--- src/rtl/task_graph_sequencer_if.sv ---
// Bus between host/task_mapper side and task_graph_sequencer: slot writes,
// commits, pause, and the paced adjacency-matrix stream.
interface task_graph_sequencer_if #(
  parameter int NUM_V    = 4,
  parameter int NUM_APPS = 2,
  parameter int DATA_W   = 32
);
  localparam int IDX_W  = $clog2(NUM_V);
  localparam int SLOT_W = (NUM_APPS > 1) ? $clog2(NUM_APPS) : 1;

  logic                wr_en;
  logic [SLOT_W-1:0]   wr_slot;
  logic [IDX_W-1:0]    wr_row;
  logic [IDX_W-1:0]    wr_col;
  logic [DATA_W-1:0]   wr_data;
  logic                commit;
  logic [SLOT_W-1:0]   commit_slot;
  logic                pause;

  logic [DATA_W-1:0]   task_array;
  logic                root_task;
  logic [IDX_W-1:0]    row;
  logic [IDX_W-1:0]    col;
  logic                app_end;
  logic                busy;
  logic [SLOT_W-1:0]   active_slot;
  logic [NUM_APPS-1:0] slot_pending;
  logic                wr_err;
  logic [15:0]         apps_done;

  modport master (
    output wr_en, wr_slot, wr_row, wr_col, wr_data, commit, commit_slot, pause,
    input  task_array, root_task, row, col, app_end, busy, active_slot,
           slot_pending, wr_err, apps_done
  );

  modport slave (
    input  wr_en, wr_slot, wr_row, wr_col, wr_data, commit, commit_slot, pause,
    output task_array, root_task, row, col, app_end, busy, active_slot,
           slot_pending, wr_err, apps_done
  );
endinterface

--- src/rtl/task_graph_sequencer.sv ---
// Holds NUM_APPS task-graph matrices, round-robins over committed slots and
// streams each one row-major to task_mapper with fixed per-entry pacing.
module task_graph_sequencer #(
  parameter int NUM_V     = 4,
  parameter int NUM_APPS  = 2,
  parameter int DATA_W    = 32,
  parameter int ENTRY_CYC = 2
) (
  input logic                   clk,
  input logic                   rst,
  task_graph_sequencer_if.slave bus
);
  localparam int IDX_W  = $clog2(NUM_V);
  localparam int SLOT_W = (NUM_APPS > 1) ? $clog2(NUM_APPS) : 1;
  localparam int CNT_W  = (ENTRY_CYC > 1) ? $clog2(ENTRY_CYC) : 1;
  localparam int unsigned NUM_APPS_U = NUM_APPS;
  localparam logic [IDX_W-1:0] LAST_IDX = IDX_W'(NUM_V - 1);
  localparam logic [CNT_W-1:0] LAST_CNT = CNT_W'(ENTRY_CYC - 1);

  typedef enum logic [2:0] {S_IDLE, S_STREAM, S_TAIL, S_END, S_POST} state_t;

  state_t              state_q, state_d;
  logic [IDX_W-1:0]    row_q, row_d, col_q, col_d;
  logic [CNT_W-1:0]    cnt_q, cnt_d;
  logic [SLOT_W-1:0]   slot_q, slot_d, last_q, last_d;
  logic [NUM_APPS-1:0] pending_q, pending_d;
  logic [DATA_W-1:0]   data_q, data_d;
  logic                root_q, root_d, root_seen_q, root_seen_d;
  logic [15:0]         done_q, done_d;
  logic                wr_err_q, wr_err_d;

  logic [DATA_W-1:0]   mem [NUM_APPS][NUM_V][NUM_V];

  logic                busy, wr_block;
  logic                grant_found;
  logic [SLOT_W-1:0]   grant_slot, cand;
  logic [IDX_W-1:0]    nxt_row, nxt_col;
  logic [DATA_W-1:0]   rd_first, rd_next;

  assign busy     = (state_q != S_IDLE);
  assign wr_block = busy && (bus.wr_slot == slot_q);

  always_ff @(posedge clk) begin
    if (bus.wr_en && !wr_block) mem[bus.wr_slot][bus.wr_row][bus.wr_col] <= bus.wr_data;
  end

  // Search starts just after the last-served slot and wraps around.
  always_comb begin
    grant_found = 1'b0;
    grant_slot  = '0;
    cand        = '0;
    for (int unsigned i = 1; i <= NUM_APPS_U; i++) begin
      cand = SLOT_W'((32'(last_q) + i) % NUM_APPS_U);
      if (!grant_found && pending_q[cand]) begin
        grant_found = 1'b1;
        grant_slot  = cand;
      end
    end
  end

  // Entry data is read one step ahead so each entry is registered on the
  // same edge that advances the index: no bubble even at ENTRY_CYC=1.
  assign nxt_col  = (col_q == LAST_IDX) ? '0 : col_q + 1'b1;
  assign nxt_row  = (col_q == LAST_IDX) ? row_q + 1'b1 : row_q;
  assign rd_first = mem[grant_slot][0][0];
  assign rd_next  = mem[slot_q][nxt_row][nxt_col];

  always_comb begin
    state_d     = state_q;
    row_d       = row_q;
    col_d       = col_q;
    cnt_d       = cnt_q;
    slot_d      = slot_q;
    last_d      = last_q;
    data_d      = data_q;
    root_d      = root_q;
    root_seen_d = root_seen_q;
    done_d      = done_q;
    pending_d   = pending_q;
    wr_err_d    = bus.wr_en && wr_block;

    case (state_q)
      S_IDLE: begin
        if (grant_found) begin
          state_d     = S_STREAM;
          slot_d      = grant_slot;
          last_d      = grant_slot;
          row_d       = '0;
          col_d       = '0;
          cnt_d       = '0;
          data_d      = rd_first;
          root_d      = |rd_first;
          root_seen_d = |rd_first;
          pending_d[grant_slot] = 1'b0;
        end
      end
      S_STREAM: begin
        if (!bus.pause) begin
          if (cnt_q != LAST_CNT) begin
            cnt_d = cnt_q + 1'b1;
          end else if (row_q == LAST_IDX && col_q == LAST_IDX) begin
            state_d = S_TAIL;
          end else begin
            cnt_d       = '0;
            row_d       = nxt_row;
            col_d       = nxt_col;
            data_d      = rd_next;
            root_d      = (|rd_next) && !root_seen_q;
            root_seen_d = root_seen_q || (|rd_next);
          end
        end
      end
      S_TAIL: begin
        state_d = S_END;
        done_d  = done_q + 16'd1;
      end
      S_END:   state_d = S_POST;
      S_POST:  state_d = S_IDLE;
      default: state_d = S_IDLE;
    endcase

    // A commit landing on the grant edge overrides the clear above.
    if (bus.commit) pending_d[bus.commit_slot] = 1'b1;
  end

  always_ff @(posedge clk) begin
    if (rst) begin
      state_q     <= S_IDLE;
      row_q       <= '0;
      col_q       <= '0;
      cnt_q       <= '0;
      slot_q      <= '0;
      last_q      <= SLOT_W'(NUM_APPS - 1);
      pending_q   <= '0;
      data_q      <= '0;
      root_q      <= 1'b0;
      root_seen_q <= 1'b0;
      done_q      <= '0;
      wr_err_q    <= 1'b0;
    end else begin
      state_q     <= state_d;
      row_q       <= row_d;
      col_q       <= col_d;
      cnt_q       <= cnt_d;
      slot_q      <= slot_d;
      last_q      <= last_d;
      pending_q   <= pending_d;
      data_q      <= data_d;
      root_q      <= root_d;
      root_seen_q <= root_seen_d;
      done_q      <= done_d;
      wr_err_q    <= wr_err_d;
    end
  end

  assign bus.task_array   = (state_q == S_STREAM) ? data_q : '0;
  assign bus.root_task    = (state_q == S_STREAM) && root_q;
  assign bus.row          = row_q;
  assign bus.col          = col_q;
  assign bus.app_end      = (state_q == S_END);
  assign bus.busy         = busy;
  assign bus.active_slot  = slot_q;
  assign bus.slot_pending = pending_q;
  assign bus.wr_err       = wr_err_q;
  assign bus.apps_done    = done_q;
endmodule

--- src/flat_wrapper.sv ---
// flat-port wrapper written by rule: the top's interface ports become plain ports
module task_graph_sequencer_flat 
#(
  parameter int NUM_V     = 4,
  parameter int NUM_APPS  = 2,
  parameter int DATA_W    = 32,
  parameter int ENTRY_CYC = 2
)
  (clk, rst, bus_wr_en, bus_wr_slot, bus_wr_row, bus_wr_col, bus_wr_data, bus_commit, bus_commit_slot, bus_pause, bus_task_array, bus_root_task, bus_row, bus_col, bus_app_end, bus_busy, bus_active_slot, bus_slot_pending, bus_wr_err, bus_apps_done);
  task_graph_sequencer_if #(.NUM_V(NUM_V), .NUM_APPS(NUM_APPS), .DATA_W(DATA_W)) bus_i ();
  input logic clk;
  input logic rst;
  input wire logic [$bits(bus_i.wr_en)-1:0] bus_wr_en;
  input wire logic [$bits(bus_i.wr_slot)-1:0] bus_wr_slot;
  input wire logic [$bits(bus_i.wr_row)-1:0] bus_wr_row;
  input wire logic [$bits(bus_i.wr_col)-1:0] bus_wr_col;
  input wire logic [$bits(bus_i.wr_data)-1:0] bus_wr_data;
  input wire logic [$bits(bus_i.commit)-1:0] bus_commit;
  input wire logic [$bits(bus_i.commit_slot)-1:0] bus_commit_slot;
  input wire logic [$bits(bus_i.pause)-1:0] bus_pause;
  output wire logic [$bits(bus_i.task_array)-1:0] bus_task_array;
  output wire logic [$bits(bus_i.root_task)-1:0] bus_root_task;
  output wire logic [$bits(bus_i.row)-1:0] bus_row;
  output wire logic [$bits(bus_i.col)-1:0] bus_col;
  output wire logic [$bits(bus_i.app_end)-1:0] bus_app_end;
  output wire logic [$bits(bus_i.busy)-1:0] bus_busy;
  output wire logic [$bits(bus_i.active_slot)-1:0] bus_active_slot;
  output wire logic [$bits(bus_i.slot_pending)-1:0] bus_slot_pending;
  output wire logic [$bits(bus_i.wr_err)-1:0] bus_wr_err;
  output wire logic [$bits(bus_i.apps_done)-1:0] bus_apps_done;
  assign bus_i.wr_en = bus_wr_en;
  assign bus_i.wr_slot = bus_wr_slot;
  assign bus_i.wr_row = bus_wr_row;
  assign bus_i.wr_col = bus_wr_col;
  assign bus_i.wr_data = bus_wr_data;
  assign bus_i.commit = bus_commit;
  assign bus_i.commit_slot = bus_commit_slot;
  assign bus_i.pause = bus_pause;
  assign bus_task_array = bus_i.task_array;
  assign bus_root_task = bus_i.root_task;
  assign bus_row = bus_i.row;
  assign bus_col = bus_i.col;
  assign bus_app_end = bus_i.app_end;
  assign bus_busy = bus_i.busy;
  assign bus_active_slot = bus_i.active_slot;
  assign bus_slot_pending = bus_i.slot_pending;
  assign bus_wr_err = bus_i.wr_err;
  assign bus_apps_done = bus_i.apps_done;
  task_graph_sequencer #(.NUM_V(NUM_V), .NUM_APPS(NUM_APPS), .DATA_W(DATA_W), .ENTRY_CYC(ENTRY_CYC)) u_core (.clk(clk), .rst(rst), .bus(bus_i));
endmodule
--- config.mk ---
export PLATFORM = asap7
export DESIGN_NAME = task_graph_sequencer_flat
export DESIGN_NICKNAME = d
export VERILOG_FILES = /design/src/rtl/task_graph_sequencer_if.sv /design/src/rtl/task_graph_sequencer.sv /design/src/flat_wrapper.sv
export SDC_FILE = /design/constraint.sdc
export NUM_CORES = 1
export LEC_CHECK = 0
export BUFFER_PORTS_ARGS = -buffer_cell BUFx4_ASAP7_75t_R
export CAP_MARGIN = 25
export CORE_ASPECT_RATIO = 0.9
export CORE_MARGIN = 1
export CORE_UTILIZATION = 60
export CORNER = WC
export DETAILED_ROUTE_END_ITERATION = 10
export GPL_TIMING_DRIVEN = 0
export PLACE_DENSITY_LB_ADDON = 0.2
export SYNTH_ARGS = -nofsm -noshare
export SYNTH_HDL_FRONTEND = slang
export SYNTH_SLANG_ARGS = --single-unit
--- constraint.sdc ---
# times in ps, capacitances in fF
create_clock -name clk -period 938 [get_ports clk]
set_input_delay 46.9 -clock clk [delete_from_list [all_inputs] [get_ports clk]]
set_output_delay 46.9 -clock clk [all_outputs]
set_load 0.5 [all_outputs]
After elaboration in Yosys (flattened, before gate mapping)
Memories as Yosys holds them, arrays and structs flattened. A register that Yosys moved wholly into a read port is not among the register bits.
Cells that the tools add are included.
Operators by class
  bitwise gates (word level): 7
  reductions and logical operators: 24
  multiplexer cells: 65
  eq/ne operators: 11
  add/sub/neg operators: 6
  $lt $le $gt $ge: 12
Operators with widths (count)
  two-way mux 512 bit: 1
  two-way mux 128 bit: 3
  binary-select mux 128 bit (select 2 bit): 1
  demux 128 bit (select 2 bit): 1
  two-way mux 32 bit: 8
  binary-select mux 32 bit (select 2 bit): 1
  demux 32 bit (select 2 bit): 1
  case mux 32 bit (2 select lines): 1
  OR reduction 32 bit: 2
  two-way mux 1 bit: 24
  two-way mux 2 bit: 12
  adder 16 x 1 -> 16 bit (second input constant): 1
  >= comparator 3 bit (second input constant): 4
  two-way mux 3 bit: 4
  NOT 2 -> 3 bit: 4
  case mux 3 bit (4 select lines): 1
  logical AND 1 bit: 11
  less-than comparator 1 x 2 -> 1 bit (second input constant): 4
  case mux 2 bit (2 select lines): 2
  equality test 3 x 2 -> 1 bit (second input constant): 2
  less-than comparator 3 x 1 -> 1 bit (second input constant): 2
  != test 2 x 1 -> 1 bit (second input constant): 3
  case mux 1 bit (2 select lines): 3
  AND reduction 5 bit: 1
  19 further kinds: 28
Word-level totals
  bits in writable memories: 1024
  bits in registers: 63
  logic and storage cells: 138
  output and inout bits: 59
  memories: 1
Memory list
  u_core.mem: words 2, bits a word 512, rd ports 2, clocked after Yosys merged registers in 1, wr ports 1, RTL line task_graph_sequencer.sv:32  | logic [DATA_W-1:0] mem [NUM_APPS][NUM_V][NUM_V];

Longest topological paths before layout
Gate-level depths: netlist of the first run.
  word-level depth: 17
  depth in mapped cells: 16
  depth with buffers taken out: 10

Worst setup path before layout of the first run
No wires, ideal clock.
  path kind: register to register
  start: register u_core.col_q[1], in the netlist u_core.bus.col[1]
  end: register u_core.root_q
  cell stages (with the launch flop): 15
  slack: 229.5 ps
  arrival time: 700.2 ps
  cells stage by stage: DFFHQNx1 -> OR3x1 -> BUFx4f -> NAND2x2 -> BUFx6f -> BUFx6f -> AO21x1 -> OAI22x1 -> OR4x1 -> OR4x1 -> OR5x1 -> OR3x1 -> OA31x2 -> OA211x2 -> BUFx3
On the way
  word-level cells in the longest chain between the ends: 15
  elaborated cells on any way between the ends: 21
  those cells by class: 1 x add/sub; 2 x eq/ne; 12 x mux; 2 x bitwise; 4 x reduce/logical
Ends and longest elaborated chain
  start, declared: RTL line task_graph_sequencer.sv:23  | logic [IDX_W-1:0] row_q, row_d, col_q, col_d;
  start signal, assigned: RTL line task_graph_sequencer.sv:143  | col_q <= col_d;
  equality test 2 bit: RTL line task_graph_sequencer.sv:63, task_graph_sequencer.sv:64, task_graph_sequencer.sv:101
  two-way mux 2 bit: RTL line task_graph_sequencer.sv:64  | assign nxt_row = (col_q == LAST_IDX) ? row_q + 1'b1 : row_q;
  NOT 2 -> 3 bit (not written as such): RTL line task_graph_sequencer.sv:66  | assign rd_next = mem[slot_q][nxt_row][nxt_col];
  binary-select mux 128 bit (select 2 bit): RTL line task_graph_sequencer.sv:66
  two-way mux 128 bit (not written as such) (2 in series): RTL line task_graph_sequencer.sv:66
  binary-select mux 32 bit (select 2 bit): RTL line task_graph_sequencer.sv:66
  two-way mux 32 bit (not written as such) (2 in series): RTL line task_graph_sequencer.sv:66
  OR reduction 32 bit: RTL line task_graph_sequencer.sv:108  | root_d = (|rd_next) && !root_seen_q;
  logical AND 1 bit: RTL line task_graph_sequencer.sv:108
  two-way mux 1 bit: RTL line task_graph_sequencer.sv:101  | end else if (row_q == LAST_IDX && col_q == LAST_IDX) begin
  two-way mux 1 bit: RTL line task_graph_sequencer.sv:99  | if (cnt_q != LAST_CNT) begin
  two-way mux 1 bit: RTL line task_graph_sequencer.sv:98  | if (!bus.pause) begin
  case mux 1 bit (2 select lines): RTL line task_graph_sequencer.sv:82  | case (state_q)
  end signal, assigned: RTL line task_graph_sequencer.sv:149  | root_q <= root_d;
  end, declared: RTL line task_graph_sequencer.sv:28  | logic root_q, root_d, root_seen_q, root_seen_d;
Parallel ways exist; a longest one is shown, timed or not. The select of a mux whose other input is x is not followed.
A chain may end at the register's enable or synchronous reset.

Worst setup path after layout of the first run
Ends and elaborated chain as after synthesis.

==> impl_metrics.env, run 1 <==
export IMPL_ys_ff_latch=1088
export IMPL_grt_setup_unrepaired="false"
export IMPL_critical_path_top_delay_family="simple AND/OR/NAND/NOR gates"
export IMPL_maxClockFrequency_ghz=1.062
export IMPL_die_h_um=34.62
export IMPL_worst_r2r_cell_count=13
export IMPL_final_layout_size_suffix_gt1_share_pct=25.88
export IMPL_hpwl_um=17480
export IMPL_number_of_warning_messages_in_the_yosys_log=1
export IMPL_total_leakage_power_uw=9.172
export IMPL_dieArea_um2=1324
export IMPL_maxSlewHeadroom_pct=15.76
export IMPL_timing_critical_path_required_ps=1097
export IMPL_crit_top_cell="BUFx3_ASAP7_75t_R"
export IMPL_grt_pass1_vias=46750
export IMPL_hold_violations=0
export IMPL_power_per_cell_area_nw_per_um2=4346
export IMPL_mappedNetlistArea_um2=709.5
export IMPL_insertedDiodeCount=0
export IMPL_share_of_the_cycle_needed_by_the_critical_path_after_routing_pct=100.4
export IMPL_worst_r2r_setup_slack_ps=-4
export IMPL_drt_pass1_iterations=5
export IMPL_sequential_cell_area_fraction_in_the_yosys_report_pct=44.72
export IMPL_drt_iter0_drc=1623
export IMPL_placement_rows=120
export IMPL_dp_worst_setup_slack_ps=27.11
export IMPL_fraction_of_registers_with_async_set_or_reset_after_synthesis_pct=0
export IMPL_failed_checks="setup timing"
export IMPL_intPower_uw=2408
export IMPL_finish_cell_count_without_fillers=6055
export IMPL_seq_power_share_pct=52.7
export IMPL_worst_setup_path_endpoint="u_core.root_q$_SDFFE_PP0P_"
export IMPL_finalMaxSlewViolations=0
export IMPL_post_synth_top_area_fraction_pct=44.72
export IMPL_synth_net_count=5456
export IMPL_synth_area_per_cell_um2=0.1311
export IMPL_post_drt_wl_per_cell_um=4.157
export IMPL_critical_path_max_fanout=10
export IMPL_fillCellCount=6150
export IMPL_root_buffer="BUFx8_ASAP7_75t_R"
export IMPL_tightest_slew_ps=269.6
export IMPL_floorplan_core_area_um2=1172
export IMPL_mostFrequentLayoutCells="AO21x1_ASAP7_75t_R, DFFHQNx1_ASAP7_75t_R, NOR2x1_ASAP7_75t_R"
export IMPL_clock_skew_ps=20.72
export IMPL_power_consumption_uw=3314
export IMPL_detailed_route_wire_length_um=25170
export IMPL_global_route_wire_length_before_repair_um=33490
export IMPL_ir_drop_mv=2.316
export IMPL_mostFrequentLayoutCell="AO21x1_ASAP7_75t_R"
export IMPL_hold_class="in -> reg"
export IMPL_rr_endpoint="u_core.root_q$_SDFFE_PP0P_"
export IMPL_ant_nets=0
export IMPL_final_net_count=5758
export IMPL_worstSetupStartpoint="u_core.bus.col[1]$_SDFFE_PP0P_"
export IMPL_critPathLaunchType="flip-flop"
export IMPL_crit_path_max_incr_delay_ps=120
export IMPL_chipWidth_um=38.25
export IMPL_synth_top_cell_by_area="DFFHQNx1_ASAP7_75t_R"
export IMPL_gpl_final_weighted_congestion=0.6922
export IMPL_post_synth_num_cell_types=38
export IMPL_cts_clk_pin_slew_worst_paths_ps=29
export IMPL_finalCriticalPeriod_ps=941.9
export IMPL_port_buffer_count=98
export IMPL_part_of_the_power_in_the_clock_network_pct=23.6
export IMPL_finalSetupViolations=1
export IMPL_p_switching_uw=896.3
export IMPL_fin_util_pct=65.05
export IMPL_cp_arrival_ps=1100
export IMPL_power_switching_share_pct=27.05
export IMPL_initial_utilization_pct=60.52
export IMPL_setup_ws_ps=-3.910
export IMPL_path_cells="BUFx3 -> AND2x2 -> NAND2x1 -> BUFx3 -> AO21x1 -> OAI22x1 -> OR4x1 -> OR4x1 -> OR5x1 -> OR3x1 -> OA31x2 -> OA211x2 -> BUFx3"
export IMPL_timing_critical_path_buf_inv=3
export IMPL_numPlacedInstances=5812
export IMPL_timing_max_cap_violations=0
export IMPL_ys_flop_type="DFFHQNx1_ASAP7_75t_R"
export IMPL_critical_path_reg2reg_startpoint="u_core.bus.col[1]$_SDFFE_PP0P_"
export IMPL_clkLatencyLatePin_ps=166
export IMPL_floorplan_io_pins=102
export IMPL_finish_instance_area_um2=762.5
export IMPL_run_status="finished with violations"
export IMPL_track_usage_pct=21.88
export IMPL_tritoncts="built"
export IMPL_cp_depth=13
export IMPL_count_of_clock_tree_sinks=1088
export IMPL_cts_htree_levels=2
export IMPL_placedInstanceArea_um2=728.3
export IMPL_largest_net_degree_at_the_start_of_global_routing=26
export IMPL_avgViaCountPerCell=9.489
export IMPL_worstSetupEndpointType="flip-flop"
export IMPL_globalRouteOverflowTotal=0
export IMPL_area_growth_pct=7.476
export IMPL_cell_depth_of_the_worst_min_delay_path=5
export IMPL_cts_buffers_inserted=57
export IMPL_drt_drc_violations_left=0
export IMPL_share_comb_of_total_power_pct=23.7
export IMPL_clockBufferDepth=3
export IMPL_synth_cells=5413
export IMPL_synth_top_cells_by_area="DFFHQNx1_ASAP7_75t_R, AO21x1_ASAP7_75t_R, NOR2x1_ASAP7_75t_R, BUFx2_ASAP7_75t_R, OA211x2_ASAP7_75t_R"
export IMPL_worst_setup_path_type="reg -> reg"
export IMPL_slowest_stage="DFFHQNx1_ASAP7_75t_R"
export IMPL_route_vias_total=57460
-- sequential cells by signal, summed over array words and instances (netlist names), 2 cells and up, named ones only --
name	cells
u_core.bus.apps_done	16
u_core.bus.slot_pending	2
u_core.bus.row	2
u_core.state_q	3
u_core.bus.col	2
u_core.mem	1024
u_core.data_q	32
-- cell usage after synthesis, types with 6 or more instances --
library cell,n
OAI22x1_ASAP7_75t_R,64
AND4x1_ASAP7_75t_R,12
BUFx2_ASAP7_75t_R,535
OR4x1_ASAP7_75t_R,35
DFFHQNx1_ASAP7_75t_R,1088
OAI21x1_ASAP7_75t_R,23
AOI221x1_ASAP7_75t_R,9
AO22x1_ASAP7_75t_R,141
BUFx3_ASAP7_75t_R,19
AOI22x1_ASAP7_75t_R,19
NOR2x1_ASAP7_75t_R,1082
OR3x1_ASAP7_75t_R,132
NAND2x1_ASAP7_75t_R,68
OA211x2_ASAP7_75t_R,178
OA21x2_ASAP7_75t_R,26
OR2x2_ASAP7_75t_R,143
INVx1_ASAP7_75t_R,55
AO221x1_ASAP7_75t_R,27
OR5x1_ASAP7_75t_R,9
AOI21x1_ASAP7_75t_R,36
AND3x1_ASAP7_75t_R,105
AO21x1_ASAP7_75t_R,1348
BUFx6f_ASAP7_75t_R,6
AND2x2_ASAP7_75t_R,222
-- repair_timing --
item	CTS	global route
hold buffers	145	0
setup buffers	0	0
resized for setup	0	1
setup endpoints to repair	0	1
hold endpoints to repair	1037	0
-- per-stage QoR --
stage | hold WS [ps] | setup TNS (ps)
finish | 8.474 | -3.910
global route | 5.998 | 0
CTS | 1.833 | 0
detailed placement | 89.79 | 0
global placement | 89.64 | 0
floorplan | 49.76 | 0
-- layout make-up --
type | instances | area (um^2) | share of cell area [%]
tap | 301 | 8.777 | 1.151
multi-input combinational | 3703 | 347.6 | 45.58
inverter | 57 | 2.522 | 0.3308
clock inverter | 14 | 1.414 | 0.1855
sequential | 1088 | 317.3 | 41.61
clock buffer | 84 | 22.26 | 2.920
timing repair buffer | 243 | 20.57 | 2.698
buffer | 565 | 42.14 | 5.526
-- power by group through the flow --
| stage | Combinational, uW | Clock (uW) | Sequential (uW) |
|---|---|---|---|
| 4_1_cts | 769 | 766 | 1740 |
| 6_report | 785 | 781 | 1750 |
| 3_3_place_gp | 741 | 0 | 1770 |
| 5_1_grt | 810 | 796 | 1760 |
| 3_5_place_dp | 749 | 0 | 1770 |
| 2_1_floorplan | 658 | 0 | 1750 |
-- how the worst min path moves through the flow --
stage                    from                                  end
CTS                       rst  u_core.bus.active_slot$_SDFFE_PP0P_
floorplan           bus_wr_en         u_core.bus.wr_err$_SDFF_PP0_
detailed placement  bus_wr_en         u_core.bus.wr_err$_SDFF_PP0_
finish                    rst       u_core.bus.col[1]$_SDFFE_PP0P_
global placement    bus_wr_en         u_core.bus.wr_err$_SDFF_PP0_
global route              rst       u_core.bus.col[1]$_SDFFE_PP0P_
-- routing by layer --
metal,global-route usage (%),vias to the layer above,wire [um]
M7,0.1893,-,30
M6,0.3764,8,120
M5,4.304,93,779
M4,14.67,768,6124
M3,40.01,7166,10700
M2,48.99,30430,7418
M1,-,19000,-
-- tightest hold or removal path, delay by kind of cell --
kind | cells | cell delay, ps
buf+inv | 4 | 120
simple gates | 1 | 28
-- cells by family (layout without fill, tap and decap cells) --
| group | after synthesis | after routing | share of synthesized area (%) |
|---|---|---|---|
| xor gates and xnor gates | 6 | 6 | 0.1356 |
| DFF | 1088 | 1088 | 44.72 |
| buffers and inverters | 622 | 963 | 6.293 |
| AOI/OAI and AO/OA | 1883 | 1883 | 26.28 |
| and+or+nand+nor | 1814 | 1814 | 22.57 |
(Power assumes the default switching activity.)
==> run 2: changes to the inputs <==
Settings changed: CORE_ASPECT_RATIO 0.9 to 0.75.
==> run 2 against run 1 <==
  * The run now ends clean
  * Global-route usage up 0.35 points
  * Core utilization decreased by 0.27 points
  * Hold slack gained 0.43 ps
  * Register-to-register slack better by 6 ps
  * Combinational power up 0.6%
  * Die area hardly changed
  * Power grew 0.77%
  * Final area about the same
  * First-iteration DRC count grew 3.5%
  * Sequential cell count is the same
  * Final cell count decreased by 0.35%
  * Largest cell class unchanged
  * Largest power group unchanged
==> impl_metrics.env, run 2 (synthesis results as in run 1) <==
export IMPL_cts_clk_pin_slew_worst_paths_ps=29
export IMPL_run_status="completed"
export IMPL_post_drt_wl_per_cell_um=4.246
export IMPL_die_h_um=31.78
export IMPL_mostFrequentLayoutCell="AO21x1_ASAP7_75t_R"
export IMPL_total_leakage_power_uw=9.192
export IMPL_dieArea_um2=1325
export IMPL_timing_critical_path_required_ps=1096
export IMPL_grt_m3_usage_pct=38.84
export IMPL_finalSetupViolations=0
export IMPL_largest_register_ffs=1024
export IMPL_largest_register="u_core.mem"
export IMPL_grt_setup_unrepaired="false"
export IMPL_part_of_the_power_in_the_clock_network_pct=24.0
export IMPL_area_growth_pct=7.478
export IMPL_gpl_final_weighted_congestion=0.6917
export IMPL_insertedDiodeCount=0
export IMPL_cp_arrival_ps=1095
export IMPL_placement_rows=110
export IMPL_cts_htree_levels=2
export IMPL_tritoncts="built"
export IMPL_finish_instance_area_um2=762.5
export IMPL_drt_iter0_drc=1680
export IMPL_port_buffer_count=98
export IMPL_grt_pass1_vias=46580
export IMPL_placedInstanceArea_um2=727.5
export IMPL_drt_drc_violations_left=0
export IMPL_root_buffer="BUFx8_ASAP7_75t_R"
export IMPL_detailed_route_wire_length_um=25620
export IMPL_avgViaCountPerCell=9.624
export IMPL_global_route_wire_length_before_repair_um=33860
export IMPL_maxSlewHeadroom_pct=16.47
export IMPL_chipWidth_um=41.71
export IMPL_final_layout_size_suffix_gt1_share_pct=25.93
export IMPL_power_per_cell_area_nw_per_um2=4379
export IMPL_ant_nets=0
export IMPL_final_net_count=5757
export IMPL_floorplan_io_pins=102
export IMPL_timing_max_cap_violations=0
export IMPL_count_of_clock_tree_sinks=1088
export IMPL_clkLatencyLatePin_ps=170
export IMPL_p_switching_uw=904.7
export IMPL_worst_setup_path_type="reg -> reg"
export IMPL_tightest_slew_ps=267.3
export IMPL_floorplan_core_area_um2=1177
export IMPL_clock_skew_ps=21.45
export IMPL_critPathLaunchType="flip-flop"
export IMPL_grt_util_m4_pct=17.05
export IMPL_drt_pass1_iterations=6
export IMPL_critical_path_max_fanout=10
export IMPL_finalCriticalPeriod_ps=936.3
export IMPL_hold_violations=0
export IMPL_fin_setup_tns_ps=0
export IMPL_route_vias_total=58070
export IMPL_maxClockFrequency_ghz=1.068
export IMPL_globalRouteOverflowTotal=0
export IMPL_track_usage_pct=22.23
export IMPL_hpwl_um=17910
export IMPL_clockBufferDepth=3
export IMPL_busiest_layer="M2"
export IMPL_largest_net_degree_at_the_start_of_global_routing=26
export IMPL_mostFrequentLayoutCells="AO21x1_ASAP7_75t_R, DFFHQNx1_ASAP7_75t_R, NOR2x1_ASAP7_75t_R"
export IMPL_hold_class="in -> reg"
export IMPL_intPower_uw=2425
export IMPL_worstSetupEndpointType="flip-flop"
export IMPL_ir_drop_mv=1.815
export IMPL_share_of_the_cycle_needed_by_the_critical_path_after_routing_pct=99.82
export IMPL_seq_power_share_pct=52.4
export IMPL_share_comb_of_total_power_pct=23.7
export IMPL_finalMaxSlewViolations=0
export IMPL_global_route_m2_utilization_pct=50.13
export IMPL_postCtsSetupBuffers=0
export IMPL_cts_buffers_inserted=55
export IMPL_power_switching_share_pct=27.09
export IMPL_initial_utilization_pct=60.27
-- run 2: cell count changes in the layout (fill, tap and decap cells not counted), sizes merged --
cell,previous run,this run
INV,70,67
BUF,892,900
CKINVDC,1,0
-- run 2: cell type report --
type / instances / area, um^2
plain buffers: 565 / 42.15
clock buffers: 91 / 23.28
clock inverters: 10 / 1.050
fillers: 6214 / 414.7
inverters: 57 / 2.522
multi-input cells: 3703 / 347.6
flip-flops and latches: 1088 / 317.3
well taps: 276 / 8.048
repair buffers: 244 / 20.65
-- run 2: critical path, stage by stage, from the launching register on --
cell                  delay, ps
DFFHQNx1_ASAP7_75t_R        119
BUFx3_ASAP7_75t_R            64
AND2x2_ASAP7_75t_R           51
NAND2x1_ASAP7_75t_R         109
BUFx3_ASAP7_75t_R            99
AO21x1_ASAP7_75t_R           43
OAI22x1_ASAP7_75t_R          25
OR4x1_ASAP7_75t_R            87
OR4x1_ASAP7_75t_R            66
OR5x1_ASAP7_75t_R            75
OR3x1_ASAP7_75t_R            62
OA31x2_ASAP7_75t_R           41
OA211x2_ASAP7_75t_R          48
BUFx3_ASAP7_75t_R            28
-- run 2: path summary, 6_finish.rpt --
| kind | start | endpoint | slack [ps] | cells after the start |
|---|---|---|---|---|
| max reg2reg | u_core.bus.col[1]$_SDFFE_PP0P_ | u_core.root_q$_SDFFE_PP0P_ | 2 | 13 |
| min reg2reg | u_core.bus.apps_done[0]$_SDFFE_PP0P_ | u_core.bus.apps_done[0]$_SDFFE_PP0P_ | 103 | 2 |
| max | u_core.bus.col[1]$_SDFFE_PP0P_ | u_core.root_q$_SDFFE_PP0P_ | 2 | 13 |
| min | bus_wr_data[21] | u_core.mem[0][213]$_DFFE_PP_ | 9 | 5 |
-- run 2: metal layers --
| metal | wire (um) | share of wire, % |
|---|---|---|
| M7 | 4 | 0.016 |
| M2 | 7572 | 30 |
| M3 | 10450 | 41 |
| M6 | 350 | 1.4 |
| M5 | 587 | 2.3 |
| M4 | 6659 | 26 |
-- run 2: through the flow --
step / setup WS, ps / hold slack [ps] / cells / total power, uW / util, %
after floorplan: 229.5 / 49.76 / 5413 / 2409 / -
after global placement: 23.21 / 90.03 / 5787 / 2517 / 61.80
after detailed placement: 24.81 / 91.71 / 5787 / 2528 / 61.80
after CTS: 20.49 / 2.062 / 6034 / 3300 / 64.77
after global routing: 4.788 / 2.899 / 6034 / 3388 / 64.78
final: 1.650 / 8.905 / 6034 / 3339 / 64.78
-- run 2: what timing repair did --
item                                     CTS  global route
hold endpoints to repair                1037             0
hold buffers                             146             0
gates resized for setup                    0             2
endpoints found under the setup margin     0             2
-- run 2: power by group through the flow --
stage	sequential, uW	combinational [uW]	clock, uW
floorplan	1750	658	0
global placement	1770	744	0
finish	1750	790	801
global route	1760	812	816
CTS	1740	772	784
detailed placement	1780	752	0
==> run 3: changes to the inputs <==
Settings changed: CORE_UTILIZATION 60 to 41, SKIP_LAST_GASP set to 1, SLEW_MARGIN set to 20.
==> run 3 against run 2 <==
  * The flow now finishes with violations (setup timing)
  * Largest cell class unchanged
  * Combinational power down 0.5%
  * Hold slack better by 2.8 ps
  * Core utilization down 20 points
  * Critical path type unchanged
==> impl_metrics.env, run 3 (synthesis results as in run 1) <==
export IMPL_dieArea_um2=1903
export IMPL_timing_critical_path_required_ps=1071
export IMPL_root_buffer="BUFx16f_ASAP7_75t_R"
export IMPL_min_delay_start="bus_wr_data[6]"
export IMPL_cts_buffers_inserted=58
export IMPL_hold_worst_slack_ps=11.68
export IMPL_grt_pass1_vias=45410
export IMPL_postCtsSetupBuffers=0
export IMPL_ir_drop_mv=2.440
export IMPL_placement_rows=133
export IMPL_path_cells="BUFx2 -> BUFx2 -> OA21x2 -> BUFx2 -> BUFx3 -> BUFx3 -> AO221x1 -> OAI21x1 -> OR4x1 -> OR5x1 -> OA31x2 -> OA211x2 -> BUFx3"
export IMPL_largest_net_degree_at_the_start_of_global_routing=25
export IMPL_track_usage_pct=17.13
export IMPL_mostFrequentLayoutCells="AO21x1_ASAP7_75t_R, DFFHQNx1_ASAP7_75t_R, NOR2x1_ASAP7_75t_R"
export IMPL_clockBufferDepth=3
export IMPL_worstSetupEndpointType="flip-flop"
export IMPL_final_layout_size_suffix_gt1_share_pct=25.55
export IMPL_detailed_route_wire_length_um=28380
export IMPL_seq_power_share_pct=49.2
export IMPL_cts_clk_pin_slew_worst_paths_ps=25
export IMPL_clkLatencyLatePin_ps=148
export IMPL_share_comb_of_total_power_pct=22.1
export IMPL_mostFrequentLayoutCell="AO21x1_ASAP7_75t_R"
export IMPL_drt_drc_violations_left=0
export IMPL_slowest_stage="OR4x1_ASAP7_75t_R"
export IMPL_crit_path_max_incr_delay_ps=95
export IMPL_global_route_wire_length_before_repair_um=36620
export IMPL_share_of_the_cycle_needed_by_the_critical_path_after_routing_pct=100.2
export IMPL_drt_iter0_drc=1430
export IMPL_run_status="finished with violations"
export IMPL_worst_r2r_setup_slack_ps=-2
export IMPL_cts_htree_levels=2
export IMPL_critPathLaunchType="flip-flop"
export IMPL_largest_register_ffs=1024
export IMPL_intPower_uw=2617
export IMPL_final_net_count=5721
export IMPL_setup_ws_ps=-1.950
export IMPL_chipWidth_um=50.03
export IMPL_tightest_slew_ps=243.5
export IMPL_post_drt_wl_per_cell_um=4.683
export IMPL_cp_arrival_ps=1073
export IMPL_critical_path_top_delay_family="buffers and inverters"
export IMPL_avgViaCountPerCell=9.588
export IMPL_critical_path_max_fanout=10
export IMPL_port_buffer_count=98
export IMPL_gpl_final_weighted_congestion=0.6497
export IMPL_dp_worst_setup_slack_ps=-6.253
export IMPL_worst_r2r_cell_count=13
export IMPL_hpwl_um=19830
export IMPL_insertedDiodeCount=0
export IMPL_hold_violations=0
export IMPL_failed_checks="setup timing"
export IMPL_initial_utilization_pct=41.16
export IMPL_p_switching_uw=928.7
export IMPL_power_per_cell_area_nw_per_um2=4601
export IMPL_cp_depth=13
export IMPL_count_of_clock_tree_sinks=1088
export IMPL_maxSlewHeadroom_pct=23.91
export IMPL_tritoncts="built"
export IMPL_total_leakage_power_uw=9.427
export IMPL_hold_class="in -> reg"
export IMPL_ant_nets=0
export IMPL_largest_register="u_core.mem"
export IMPL_globalRouteOverflowTotal=0
export IMPL_worst_setup_path_type="reg -> reg"
export IMPL_drt_pass1_iterations=5
export IMPL_finalMaxSlewViolations=0
export IMPL_area_growth_pct=8.884
export IMPL_route_vias_total=58100
export IMPL_grt_setup_unrepaired="false"
export IMPL_finalSetupViolations=1
export IMPL_maxClockFrequency_ghz=1.064
export IMPL_part_of_the_power_in_the_clock_network_pct=28.7
export IMPL_timing_critical_path_buf_inv=6
export IMPL_die_h_um=38.03
export IMPL_fin_setup_tns_ps=-1.950
export IMPL_power_switching_share_pct=26.13
export IMPL_timing_max_cap_violations=0
export IMPL_finalCriticalPeriod_ps=940.0
export IMPL_cell_depth_of_the_worst_min_delay_path=4
export IMPL_clock_skew_ps=19.46
export IMPL_floorplan_core_area_um2=1724
export IMPL_floorplan_io_pins=102
==> run 3: changes by cell type in the layout (fill, tap and decap cells not counted), sizes merged <==
cell | before | now
BUF | 900 | 864
CKINVDC | 0 | 5
==> run 3: metal layers <==
| metal | GRT usage [%] | vias up | part of all wire (%) | wire, um |
|---|---|---|---|---|
| M5 | 1.935 | 51 | 1.7 | 496 |
| M1 | - | 18930 | - | - |
| M6 | 0.2297 | 0 | 0.35 | 100 |
| M7 | 0 | - | 0 | 0 |
| M2 | 41.04 | 32560 | 36 | 10310 |
| M3 | 30.49 | 5996 | 42 | 11920 |
| M4 | 11.10 | 562 | 20 | 5550 |
==> run 3: layout make-up <==
type / count / area, um^2
well taps: 333 / 9.710
inverters: 57 / 2.522
fillers: 8634 / 951.4
clock inverters: 15 / 2.814
multi-input cells: 3703 / 347.6
repair buffers: 205 / 18.30
plain buffers: 565 / 42.21
clock buffers: 94 / 32.06
flip-flops and latches: 1088 / 317.3
==> run 3: path summary, 6_finish.rpt <==
| kind | endpoint |
|---|---|
| max | u_core.root_q$_SDFFE_PP0P_ |
| min | u_core.mem[0][230]$_DFFE_PP_ |
| max reg2reg | u_core.root_q$_SDFFE_PP0P_ |
| min reg2reg | u_core.state_q[1]$_SDFFE_PP0P_ |
==> run 3: worst register-to-register path: cells and delay by family, from the launching register on <==
kind / cells / stage delay, ps
buffers and inverters: 6 / 430
AOI/OAI and AO/OA: 5 / 241
and+or+nand+nor: 2 / 188
DFF: 1 / 76
==> run 3: per-stage QoR <==
step | instances | util (%) | instance area, um^2 | power [uW]
2_1_floorplan | 5413 | - | 709.5 | 2409
3_3_place_gp | 5844 | 42.30 | 729.2 | 2533
3_5_place_dp | 5852 | 42.35 | 730.2 | 2538
4_1_cts | 6058 | 44.79 | 772.1 | 3530
5_1_grt | 6060 | 44.81 | 772.5 | 3621
6_report | 6060 | 44.81 | 772.5 | 3555
==> run 3: timing repair <==
item	in CTS	in global routing
cloned	0	0
hold buffers	97	0
gates resized for setup	1	6
endpoints found under the hold margin	150	0
setup endpoints to repair	1	2
==> run 3: power groups by stage <==
stage                     clock (uW)  sequential [uW]  combinational [uW]
after floorplan                    0             1750                 658
after global placement             0             1780                 757
after global routing            1040             1760                 816
after detailed placement           0             1780                 762
after CTS                       1010             1740                 775
final                           1020             1750                 786
